<file path="config.mk">
export PLATFORM = asap7
export DESIGN_NAME = mmio_gpio
export DESIGN_NICKNAME = d
export VERILOG_FILES = /design/src/rtl/mmio_gpio.sv
export SDC_FILE = /design/constraint.sdc
export NUM_CORES = 1
export LEC_CHECK = 0
export BUFFER_PORTS_ARGS = -buffer_cell BUFx2_ASAP7_75t_R
export CORE_UTILIZATION = 45
export CORNER = TC
export DETAILED_ROUTE_END_ITERATION = 12
export PLACE_DENSITY = 0.63
export SYNTH_ARGS = -nofsm -noshare
export SYNTH_HDL_FRONTEND = slang
export SYNTH_SLANG_ARGS = --single-unit
</file>
<file path="constraint.sdc">
# times in ps, capacitances in fF
create_clock -name clk -period 1045 [get_ports clk]
set_input_delay 0 -clock clk [delete_from_list [all_inputs] [get_ports clk]]
set_output_delay 0 -clock clk [all_outputs]
set_load 0.5 [all_outputs]
</file>
<file path="src/rtl/mmio_gpio.sv">
// mmio_gpio
//   Memory-mapped GPIO peripheral for the Risc32 io_* bus.
//   Switch and button pins are synchronised and debounced.
//   Rising edges of the debounced buttons latch into sticky EDGE flags, which are cleared by writing 1.
//   LEDs can be written directly, or bit-set and bit-cleared through separate registers.
//   A level interrupt is raised while any enabled EDGE flag is pending.
//
// Ports
//   clk            system clock
//   rst            synchronous active-high reset
//   io_address     byte address; the block is selected when [31:8] matches BASE_ADDR and [7:5]==0
//   io_write_value write data
//   io_write_en    write strobe (one cycle per store)
//   io_read_en     read strobe
//   io_data_size   funct3 access size: 000 byte, 001 half, others word
//   io_read_value  combinational read data, 0 when not reading this block
//   sw_in          raw switch pins
//   btn_in         raw button pins
//   led_out        registered LED drive
//   irq            registered level interrupt
//
// Register map (word index io_address[4:2])
//   0 SW (RO), 1 BTN (RO), 2 EDGE (W1C), 3 LED (RW),
//   4 LED_SET (WO, reads LED), 5 LED_CLR (WO, reads LED), 6 IRQ_EN (RW), 7 reserved
module mmio_gpio #(
  parameter logic [31:0] BASE_ADDR       = 32'h0000_0000,
  parameter int          SW_WIDTH        = 16,
  parameter int          BTN_WIDTH       = 5,
  parameter int          LED_WIDTH       = 16,
  parameter int          DEBOUNCE_CYCLES = 1000000
) (
  input  logic                 clk,
  input  logic                 rst,
  input  logic [31:0]          io_address,
  input  logic [31:0]          io_write_value,
  input  logic                 io_write_en,
  input  logic                 io_read_en,
  input  logic [2:0]           io_data_size,
  output logic [31:0]          io_read_value,
  input  logic [SW_WIDTH-1:0]  sw_in,
  input  logic [BTN_WIDTH-1:0] btn_in,
  output logic [LED_WIDTH-1:0] led_out,
  output logic                 irq
);

  localparam int IN_W = SW_WIDTH + BTN_WIDTH;
  localparam int CW   = $clog2(DEBOUNCE_CYCLES + 1);
  localparam logic [CW-1:0] CNT_LAST = CW'(DEBOUNCE_CYCLES - 1);

  typedef enum logic [2:0] {
    REG_SW      = 3'd0,
    REG_BTN     = 3'd1,
    REG_EDGE    = 3'd2,
    REG_LED     = 3'd3,
    REG_LED_SET = 3'd4,
    REG_LED_CLR = 3'd5,
    REG_IRQ_EN  = 3'd6,
    REG_NONE    = 3'd7
  } reg_idx_e;

  // Switches and buttons share one synchroniser/debouncer array: switches in the low bits, buttons above.
  logic [IN_W-1:0] raw, s1, s2, stable, stable_next;
  logic [CW-1:0]   cnt      [IN_W];
  logic [CW-1:0]   cnt_next [IN_W];

  logic [SW_WIDTH-1:0]  sw_db;
  logic [BTN_WIDTH-1:0] btn_db, btn_rise, edge_flags, edge_clr, irq_en;
  logic [LED_WIDTH-1:0] led;

  logic        sel, wr;
  reg_idx_e    idx;
  logic [31:0] size_mask, wdata_m;
  logic        unused_addr;

  assign raw         = {btn_in, sw_in};
  assign sw_db       = stable[SW_WIDTH-1:0];
  assign btn_db      = stable[IN_W-1:SW_WIDTH];
  assign unused_addr = ^io_address[1:0];

  // A bit only adopts the synchronised value after it has disagreed with the stable value for DEBOUNCE_CYCLES
  // consecutive cycles; any agreement in between restarts the count.
  always_comb begin
    stable_next = stable;
    for (int i = 0; i < IN_W; i++) begin
      cnt_next[i] = '0;
      if (s2[i] != stable[i]) begin
        if (cnt[i] == CNT_LAST) begin
          stable_next[i] = s2[i];
        end else begin
          cnt_next[i] = cnt[i] + 1'b1;
        end
      end
    end
  end

  // Rise is taken from the next stable value so that the EDGE flag is set on the same edge the button settles.
  assign btn_rise = stable_next[IN_W-1:SW_WIDTH] & ~btn_db;

  always_ff @(posedge clk) begin
    if (rst) begin
      s1     <= '0;
      s2     <= '0;
      stable <= '0;
      for (int i = 0; i < IN_W; i++) cnt[i] <= '0;
    end else begin
      s1     <= raw;
      s2     <= s1;
      stable <= stable_next;
      for (int i = 0; i < IN_W; i++) cnt[i] <= cnt_next[i];
    end
  end

  // Bus decode. Narrow writes zero the unused upper data bits; the LED register alone keeps its upper bits.
  always_comb begin
    sel = (io_address[31:8] == BASE_ADDR[31:8]) && (io_address[7:5] == 3'b000);
    idx = reg_idx_e'(io_address[4:2]);
    wr  = io_write_en && sel;
    case (io_data_size)
      3'b000:  size_mask = 32'h0000_00FF;
      3'b001:  size_mask = 32'h0000_FFFF;
      default: size_mask = 32'hFFFF_FFFF;
    endcase
    wdata_m  = io_write_value & size_mask;
    edge_clr = (wr && idx == REG_EDGE) ? BTN_WIDTH'(wdata_m) : '0;
  end

  // Control registers. A new rising edge is ORed in after the W1C mask, so a set wins over a clear of the same bit.
  always_ff @(posedge clk) begin
    if (rst) begin
      edge_flags <= '0;
      irq_en     <= '0;
      led        <= '0;
      irq        <= 1'b0;
    end else begin
      edge_flags <= (edge_flags & ~edge_clr) | btn_rise;
      irq        <= |(edge_flags & irq_en);
      if (wr) begin
        case (idx)
          REG_LED:     led    <= LED_WIDTH'((32'(led) & ~size_mask) | wdata_m);
          REG_LED_SET: led    <= led | LED_WIDTH'(wdata_m);
          REG_LED_CLR: led    <= led & ~LED_WIDTH'(wdata_m);
          REG_IRQ_EN:  irq_en <= BTN_WIDTH'(wdata_m);
          default:     ;
        endcase
      end
    end
  end

  assign led_out = led;

  // Read data is zero whenever the block is not being read, so the bus can OR peripherals together.
  always_comb begin
    io_read_value = 32'h0;
    if (io_read_en && sel) begin
      case (idx)
        REG_SW:      io_read_value = 32'(sw_db);
        REG_BTN:     io_read_value = 32'(btn_db);
        REG_EDGE:    io_read_value = 32'(edge_flags);
        REG_LED:     io_read_value = 32'(led);
        REG_LED_SET: io_read_value = 32'(led);
        REG_LED_CLR: io_read_value = 32'(led);
        REG_IRQ_EN:  io_read_value = 32'(irq_en);
        default:     io_read_value = 32'h0;
      endcase
    end
  end

endmodule

</file>
==> results_dict.tcl, run 1 <==
set metrics [dict create \
    cp.arrival_ps 397 \
    finalHoldViolations 0 \
    finClkSkew_ps 10.6 \
    wl_m4_um 362 \
    firstDrtPassIters 4 \
    total_power_mw 1.06 \
    synth_cells 2362 \
    period_minus_slack_ps 397 \
    grt_pass1_vias 20284 \
    die_y_um 28.8 \
    worstSetupPathType "in2out" \
    outcome "finished, final reports clean" \
    initial_core_util_pct 45.7 \
    worst_ep_required_time_ps 1045 \
    hold_depth 7 \
    postCtsSetupBuffers 0 \
    drt-vias-per-instance 7.31 \
    die_x_um 28.8 \
    hold_slack_ps 4.88 \
    ys_async_sr_fraction_pct 0 \
    hp-class "in2reg" \
    slew_viol_final 0 \
    power_leakage_nw 327 \
    design.portCount 141 \
    post_cts_resized 0 \
    synth_ff_type "DFFHQNx1" \
    gp_congestion 0.544 \
    placementRows 98 \
    setup_viol_count_final 0 \
    drtAntennaViolNets 0 \
    fin_crit_sh_pct 38.0 \
    drc 0 \
    drive_gt1_share_pct 30.2 \
    cts_max_level 1 \
    insertion_delay_ps 101 \
    port_buffers 106 \
    coreArea_um2 707 \
    overflow 0 \
    placed_cells 2639 \
    cts_root_buf "BUFx8" \
    grt_usage_pct 8.13 \
    relSlewSlack_pct 28.3 \
    ys_seq_area_share_pct 46.0 \
    rr_worst_depth 5 \
    syn_area_um2 323 \
    endpoint_kind "output pin" \
    dr.first_iter.drc_count 532 \
    vias 21266 \
    start_kind "primary input" \
    clk_pin_slew_ps 17 \
    yosysWarnings 2 \
    diodes 0 \
    rsz0062_at_grt "no" \
    cts_tree "built" \
    wl_m2_mm 2.39 \
    power_density_nw_per_um2 2930 \
    fmax_mhz 2520 \
    fin_setup_tns_ps 0 \
    numCtsBuffers 28 \
    grt_pass1_wl_mm 9.37 \
    die_area_um2 830 \
    final_nets 2734 \
    dp_hpwl_mm 3.90 \
    ys_types 31 \
    crit_path_max_fanout 24 \
    drt-total-wl_mm 5.72 \
    wl_per_cell_um 1.96 \
    cts_sinks 510 \
    synth.avg_cell_area_um2 0.137 \
    fin_cells 2910 \
    worst_ir_drop_vdd_mv 1.93 \
    synth_seq_cells 510 \
    max-cap-violations 0 \
    grt_max_degree 51 \
    cts_buffer_depth 3 \
    areaGrowthSynthToFinish_pct 11.4 \
    tightest_slew_ps 230 \
    m3WireLength_mm 2.83 \
]
[Yosys cell counts (all sizes together), types with 64 or more instances]
cell / number / area share (%)
AND3: 293 / 7.9
DFFHQN: 510 / 46
OAI21: 105 / 3.8
NAND2: 233 / 6.3
OR4: 128 / 4.0
BUF: 92 / 2.2
OR2: 87 / 2.4
INV: 146 / 2.0
XOR2: 64 / 3.2
OR3: 176 / 4.8
NOR2: 87 / 2.4
AND2: 138 / 3.8
[placed cells by master (no fill, tap or decap), types with 23 or more instances in the layout]
cell / Yosys / final
AND2x2: 136 / 136
AND3x1: 290 / 290
AND4x1: 34 / 34
AND5x1: 23 / 23
AO21x1: 23 / 23
BUFx16f: 0 / 26
BUFx2: 84 / 329
DFFHQNx1: 510 / 510
INVx1: 146 / 145
NAND2x1: 233 / 233
NOR2x1: 87 / 87
NOR3x1: 23 / 23
OA211x2: 60 / 60
OAI21x1: 105 / 105
OR2x2: 87 / 87
OR3x1: 176 / 176
OR4x1: 128 / 128
OR5x1: 49 / 49
XNOR2x2: 32 / 32
XOR2x2: 64 / 64
[worst max-delay path, stage by stage]
cell and delay [ps]:
BUFx2 29, INVx1 62, AND3x1 82, NOR2x1 116
OA22x2 61, NOR2x1 15, BUFx2 26
[routing by layer]
metal	track usage, %	vias to the layer above	part of all wire, %
M7	0.0135	-	0
M6	0.00744	0	0
M5	1.43	0	2.3
M4	1.49	119	6.3
M3	16.9	765	50
M2	19.6	11584	42
M1	-	8798	-
[metrics by stage]
step                utilization [%]  instance area, um^2  setup WS, ps
floorplan                         -                  324           705
global placement               47.0                  332           653
detailed placement             47.0                  332           652
CTS                            50.9                  360           651
global route                   50.9                  360           635
finish                         50.9                  360           648
[sequential cells by signal, summed over array words and instances (netlist names)]
signal      flops
led_out        16
edge_flags      5
irq_en          5
irq             1
s1             21
s2             21
stable         21
cnt           420
[cells by family after synthesis]
family / synth area share [%]
AOI/OAI and AO/OA: 8.80
xor gates and xnor gates: 4.76
buffers and inverters: 4.12
DFF: 46.0
other: 0.0135
and+or+nand+nor: 36.3
[area by class of cell]
| class | count | area (um^2) |
|---|---|---|
| Tap cell | 246 | 7.17 |
| Multi-Input combinational cell | 1613 | 161 |
| Timing Repair Buffer | 327 | 23.9 |
| Tie cell | 16 | 0.700 |
| Fill cell | 3480 | 347 |
| Sequential cell | 510 | 149 |
| Inverter | 146 | 6.40 |
| Clock buffer | 46 | 11.6 |
| Clock inverter | 6 | 0.467 |
[repair_timing]
item	CTS	global route
hold buffers	219	0
setup endpoints to repair	0	0
endpoints found under the hold margin	64	0
[power by group]
part           internal [mW]  switching, mW  leakage [nW]
combinational         0.0201         0.0188           197
clock                  0.233          0.201          18.3
sequential             0.581        0.00268           112
total                  0.833          0.222           327
[final timing paths]
kind,slack [ps],to,start
setup / recovery,648,io_read_value[15],io_address[4]
hold / removal,5,s1[19],btn_in[3]
setup reg to reg,661,cnt[0][136],cnt[0][120]
hold reg to reg,43,s2[15],s1[15]
No activity file was read; power rests on OpenSTA's default activity.
==> run 2: changes to the inputs <==
--- a/config.mk
+++ b/config.mk
@@ -9,7 +9,7 @@
 export CORE_UTILIZATION = 45
 export CORNER = TC
 export DETAILED_ROUTE_END_ITERATION = 12
-export PLACE_DENSITY = 0.63
+export PLACE_DENSITY = 0.65
 export SYNTH_ARGS = -nofsm -noshare
 export SYNTH_HDL_FRONTEND = slang
 export SYNTH_SLANG_ARGS = --single-unit
==> constraint.sdc (replaced) <==
# times in ps, capacitances in fF
create_clock -name clk -period 360 [get_ports clk]
set_input_delay 0 -clock clk [delete_from_list [all_inputs] [get_ports clk]]
set_output_delay 0 -clock clk [all_outputs]
set_load 0.5 [all_outputs]
==> results_dict.tcl, run 2 (synthesis results as in run 1) <==
set metrics [dict create \
    outcome "finished, final reports clean" \
    worstPathCellList "OR5x1 -> OR3x1 -> OR5x1 -> AND3x1 -> BUFx6f -> AND2x2" \
    die_y_um 28.8 \
    period_minus_slack_ps 339 \
    coreArea_um2 707 \
    die_x_um 28.8 \
    p_comb_share_pct 3.9 \
    grt_pass1_wl_mm 9.46 \
    p_int_mw 2.44 \
    finClkSkew_ps 12.3 \
    post_cts_resized 0 \
    drc 0 \
    crit_slowest_cell "DFFHQNx1" \
    cts_buffer_depth 3 \
    drive_gt1_share_pct 31.3 \
    worst_ir_drop_vdd_mv 6.92 \
    dp_hpwl_mm 4.07 \
    power_density_nw_per_um2 8440 \
    switching_share_pct 20.9 \
    fmax_mhz 2950 \
    relSlewSlack_pct 61.2 \
    areaGrowthSynthToFinish_pct 12.8 \
    worst_ep_required_time_ps 450 \
    m3WireLength_mm 2.86 \
    drtAntennaViolNets 0 \
    placementRows 98 \
    endpoint_kind "flop" \
    dr.first_iter.drc_count 508 \
    finalInstanceArea_um2 365 \
    num-fill-cells 3421 \
    hold_depth 7 \
    vias 21668 \
    grt_usage_pct 8.21 \
    max-cap-violations 0 \
    largest_register_ffs 420 \
    cp.arrival_ps 429 \
    p_seq_share_pct 54.9 \
    fin_setup_tns_ps 0 \
    setup_viol_count_final 0 \
    cts_max_level 1 \
    top_register "cnt" \
    postCtsSetupBuffers 0 \
    rsz0062_at_grt "no" \
    port_buffers 106 \
    worstSetupPathType "reg2reg" \
    start_kind "flop" \
    finalHoldViolations 0 \
    cts_sinks 510 \
    wl_m2_mm 2.35 \
    rr_worst_depth 6 \
    hp-class "in2reg" \
    fin_crit_sh_pct 94.1 \
    crit_path_max_fanout 11 \
    clk_pin_slew_ps 16 \
    clockPowerShare_pct 41.2 \
    die_area_um2 830 \
    insertion_delay_ps 103 \
    wl_per_cell_um 1.95 \
    netSwitchingPower_mw 0.643 \
    diodes 0 \
    cts_root_buf "BUFx8" \
    wl_m4_um 405 \
    design.portCount 141 \
    cts_tree "built" \
    tightest_slew_ps 124 \
    place_area_um2 337 \
    crit_top_cell "OR5x1" \
    slew_viol_final 0 \
    overflow 0 \
    firstDrtPassIters 4 \
    grt_max_degree 39 \
    gp_congestion 0.546 \
    initial_core_util_pct 45.7 \
    grt_pass1_vias 20608 \
    final_nets 2779 \
    mostFrequentLayoutCells "DFFHQNx1, BUFx2, AND3x1" \
    drt-total-wl_mm 5.77 \
    multi_input_area_um2 161 \
    drt-vias-per-instance 7.33 \
    power_leakage_nw 337 \
    numCtsBuffers 28 \
    regArea_um2 149 \
    layout_commonest_cell "DFFHQNx1" \
    max_stage_delay_ps 65 \
]
## run 2: changes by cell type in the layout (fill, tap and decap cells not counted)
| cell | previous run | this run |
|---|---|---|
| INVx3 | 5 | 2 |
| BUFx3 | 2 | 45 |
| BUFx6f | 1 | 6 |
| BUFx4f | 6 | 10 |
| BUFx2 | 329 | 324 |
| INVx6 | 0 | 1 |
## run 2: area by class of cell
type,count,area share (%)
Sequential cell,510,40.8
Clock buffer,48,3.27
Multi-Input combinational cell,1613,44.2
Tap cell,246,1.97
Timing Repair Buffer,372,7.73
Inverter,146,1.75
Clock inverter,4,0.0999
Tie cell,16,0.192
## run 2: power groups by stage
stage                     Clock (mW)  Combinational [mW]  Sequential (mW)
after detailed placement           0              0.0834             1.75
after global placement             0              0.0828             1.75
after floorplan                    0              0.0604             1.75
after global routing            1.33               0.124             1.69
final                           1.27               0.119             1.69
after CTS                       1.29               0.118             1.69
## run 2: final timing paths
path	from	end	slack, ps
hold reg to reg	s1[16]	s2[16]	44
hold / removal	sw_in[2]	s1[2]	6
setup / recovery	cnt[0][121]	cnt[0][125]	21
setup reg to reg	cnt[0][121]	cnt[0][125]	21
## run 2: what timing repair did
item / CTS / global route
hold buffers: 216 / 0
endpoints found under the hold margin: 113 / 0
setup endpoints to repair: 0 / 0
## run 2: through the flow
stage	cells	hold WS (ps)	power (mW)	util (%)	worst slack (ps)
6_report	2955	6.33	3.08	51.6	21.4
4_1_cts	2955	2.51	3.10	51.6	26.4
2_1_floorplan	2377	6.05	1.81	-	20.0
5_1_grt	2955	0.516	3.15	51.6	14.9
3_3_place_gp	2687	22.8	1.83	47.6	32.8
3_5_place_dp	2687	23.1	1.84	47.6	28.9
## run 2: worst max-delay path, delay by kind of cell, from the launching register on
family | cells | cell delay, ps
buf+inv | 1 | 34
simple gates | 5 | 225
flops | 1 | 65
## run 2: routing by layer
layer	track usage, %	share of wire, %	vias to the layer above
M7	0	0	-
M6	0	0	0
M5	1.63	2.8	0
M4	1.71	7.0	130
M3	17.1	49	802
M2	19.5	41	11848
M1	-	-	8888
==> run 3: changes to the inputs <==
--- a/config.mk
+++ b/config.mk
@@ -9,7 +9,7 @@
 export CORE_UTILIZATION = 45
 export CORNER = TC
 export DETAILED_ROUTE_END_ITERATION = 12
-export PLACE_DENSITY = 0.65
+export PLACE_DENSITY = 0.63
 export SYNTH_ARGS = -nofsm -noshare
 export SYNTH_HDL_FRONTEND = slang
 export SYNTH_SLANG_ARGS = --single-unit
==> constraint.sdc (replaced) <==
# times in ps, capacitances in fF
create_clock -name clk -period 340 [get_ports clk]
set_input_delay 0 -clock clk [delete_from_list [all_inputs] [get_ports clk]]
set_output_delay 0 -clock clk [all_outputs]
set_load 10 [all_outputs]
==> results_dict.tcl, run 3 (synthesis results as in run 1) <==
set metrics [dict create \
    wl_m4_um 371 \
    drive_gt1_share_pct 32.6 \
    dp_hpwl_mm 4.13 \
    crit_top_cell "OR5x1" \
    cp_num_buf_inv 1 \
    setup.worst_path.end "cnt[1][139]" \
    power_leakage_nw 349 \
    r2r_setup_slack_ps 11 \
    period_minus_slack_ps 329 \
    outcome "finished, final reports clean" \
    post-place-ws_ps 18.2 \
    grt_usage_pct 8.33 \
    largest_register_ffs 420 \
    cts_tree "built" \
    cts_sinks 510 \
    tightest_slew_ps 130 \
    crit_path_max_fanout 14 \
    setup_ws_ps 11.2 \
    worstPathCellList "OR5x1 -> OR2x2 -> OR5x1 -> AND3x1 -> BUFx3 -> AND2x2" \
    clockPowerShare_pct 42.2 \
    p_comb_share_pct 4.2 \
    final_nets 2830 \
    cts_root_buf "BUFx8" \
    p_seq_share_pct 53.5 \
    worstSetupPathType "reg2reg" \
    drc 0 \
    cp_num_cells 6 \
    numCtsBuffers 28 \
    die_y_um 28.8 \
    placementRows 98 \
    p_int_mw 2.64 \
    areaGrowthSynthToFinish_pct 14.5 \
    finalHoldViolations 0 \
    relSlewSlack_pct 59.2 \
    max_stage_delay_ps 61 \
    cp.arrival_ps 422 \
    grt_pass1_vias 20624 \
    critPathLaunch "cnt[1][122]" \
    worst_ir_drop_vdd_mv 5.32 \
    multi_input_area_um2 161 \
    drt-vias-per-instance 7.25 \
    fin_cells 3004 \
    clk_pin_slew_ps 19 \
    switching_share_pct 21.0 \
    hold_depth 7 \
    layout_commonest_cell "DFFHQNx1" \
    max-cap-violations 0 \
    hp-class "in2reg" \
    finClkSkew_ps 11.6 \
    crit_slowest_cell "OR5x1" \
    num-fill-cells 3513 \
    insertion_delay_ps 102 \
    setup_viol_count_final 0 \
    rsz0062_at_grt "no" \
    grt_pass1_wl_mm 9.56 \
    fin_crit_sh_pct 96.7 \
    die_x_um 28.8 \
    wl_m2_mm 2.46 \
    worst_ep_required_time_ps 433 \
    r2r_start "cnt[1][122]" \
    power_density_nw_per_um2 9030 \
    port_buffers 106 \
    cts_max_level 1 \
    regArea_um2 149 \
    post_cts_resized 0 \
    rr_worst_depth 6 \
    top_register "cnt" \
    drtAntennaViolNets 0 \
    fmax_mhz 3040 \
    crit_family "simple AND/OR/NAND/NOR gates" \
    die_area_um2 830 \
    gp_congestion 0.573 \
    drt-total-wl_mm 5.88 \
    vias 21780 \
    diodes 0 \
    firstDrtPassIters 4 \
    r2r_end "cnt[1][139]" \
    cts_buffer_depth 3 \
    slew_viol_final 0 \
    initial_core_util_pct 45.7 \
    wl_per_cell_um 1.96 \
    grt_max_degree 35 \
    start_kind "flop" \
    design.portCount 141 \
    endpoint_kind "flop" \
    m3WireLength_mm 2.91 \
    dr.first_iter.drc_count 595 \
    overflow 0 \
    netSwitchingPower_mw 0.701 \
    placed_cells 2739 \
    mostFrequentLayoutCells "DFFHQNx1, BUFx2, AND3x1" \
    coreArea_um2 707 \
]
==> run 3: cell types whose count changed in the layout (fill, tap and decap cells not counted), moves of 2 or more <==
cell | before | now
BUFx3 | 45 | 99
INVx3 | 2 | 0
BUFx10 | 4 | 2
BUFx6f | 6 | 3
BUFx2 | 324 | 328
BUFx4f | 10 | 4
BUFx24 | 2 | 6
==> run 3: routing by layer <==
| layer | part of all wire [%] | up-vias | global-route usage (%) |
|---|---|---|---|
| M7 | 0 | - | 0 |
| M4 | 6.3 | 122 | 1.43 |
| M5 | 2.2 | 0 | 1.38 |
| M2 | 42 | 11896 | 20.1 |
| M6 | 0 | 0 | 0 |
| M1 | - | 8988 | - |
| M3 | 50 | 774 | 17.5 |
==> run 3: power groups by stage <==
stage / Sequential [mW] / Clock (mW) / Combinational (mW)
2_1_floorplan: 1.85 / 0 / 0.0752
6_report: 1.79 / 1.41 / 0.141
4_1_cts: 1.79 / 1.43 / 0.140
5_1_grt: 1.79 / 1.48 / 0.148
3_3_place_gp: 1.85 / 0 / 0.104
3_5_place_dp: 1.85 / 0 / 0.104
==> run 3: cell type report <==
| class | count | area share [%] |
|---|---|---|
| Clock inverter | 2 | 0.181 |
| Multi-Input combinational cell | 1613 | 43.6 |
| Sequential cell | 510 | 40.2 |
| Inverter | 146 | 1.73 |
| Timing Repair Buffer | 423 | 8.81 |
| Tap cell | 246 | 1.94 |
| Clock buffer | 48 | 3.44 |
| Tie cell | 16 | 0.189 |
==> run 3: worst min-delay path by stage <==
stage | startpoint | end | slack [ps]
finish | sw_in[2] | s1[2] | 4
global route | btn_in[3] | s1[19] | 0.5
CTS | sw_in[3] | s1[3] | 0.1
detailed placement | sw_in[8] | s1[8] | 23
global placement | sw_in[8] | s1[8] | 23
floorplan | sw_in[0] | s1[0] | 6
==> run 3: through the flow <==
step / hold slack (ps) / total power, mW / area (um^2) / TNS, ps / utilization (%)
2_1_floorplan: 6.05 / 1.93 / 324 / -0.0797 / -
3_3_place_gp: 23.0 / 1.96 / 341 / 0 / 48.3
3_5_place_dp: 22.9 / 1.96 / 341 / 0 / 48.3
4_1_cts: 0.109 / 3.36 / 370 / 0 / 52.4
5_1_grt: 0.466 / 3.41 / 370 / 0 / 52.4
6_report: 4.16 / 3.34 / 370 / 0 / 52.4
==> run 3: tightest hold or removal path: stages <==
cell    delay, ps
BUFx2          15
BUFx2          17
BUFx2          17
BUFx2          17
BUFx2          17
AND2x2         18
BUFx2          18
==> run 3: what timing repair did <==
item	CTS	global route
endpoints found under the hold margin	113	0
setup buffers	0	0
hold buffers	215	0
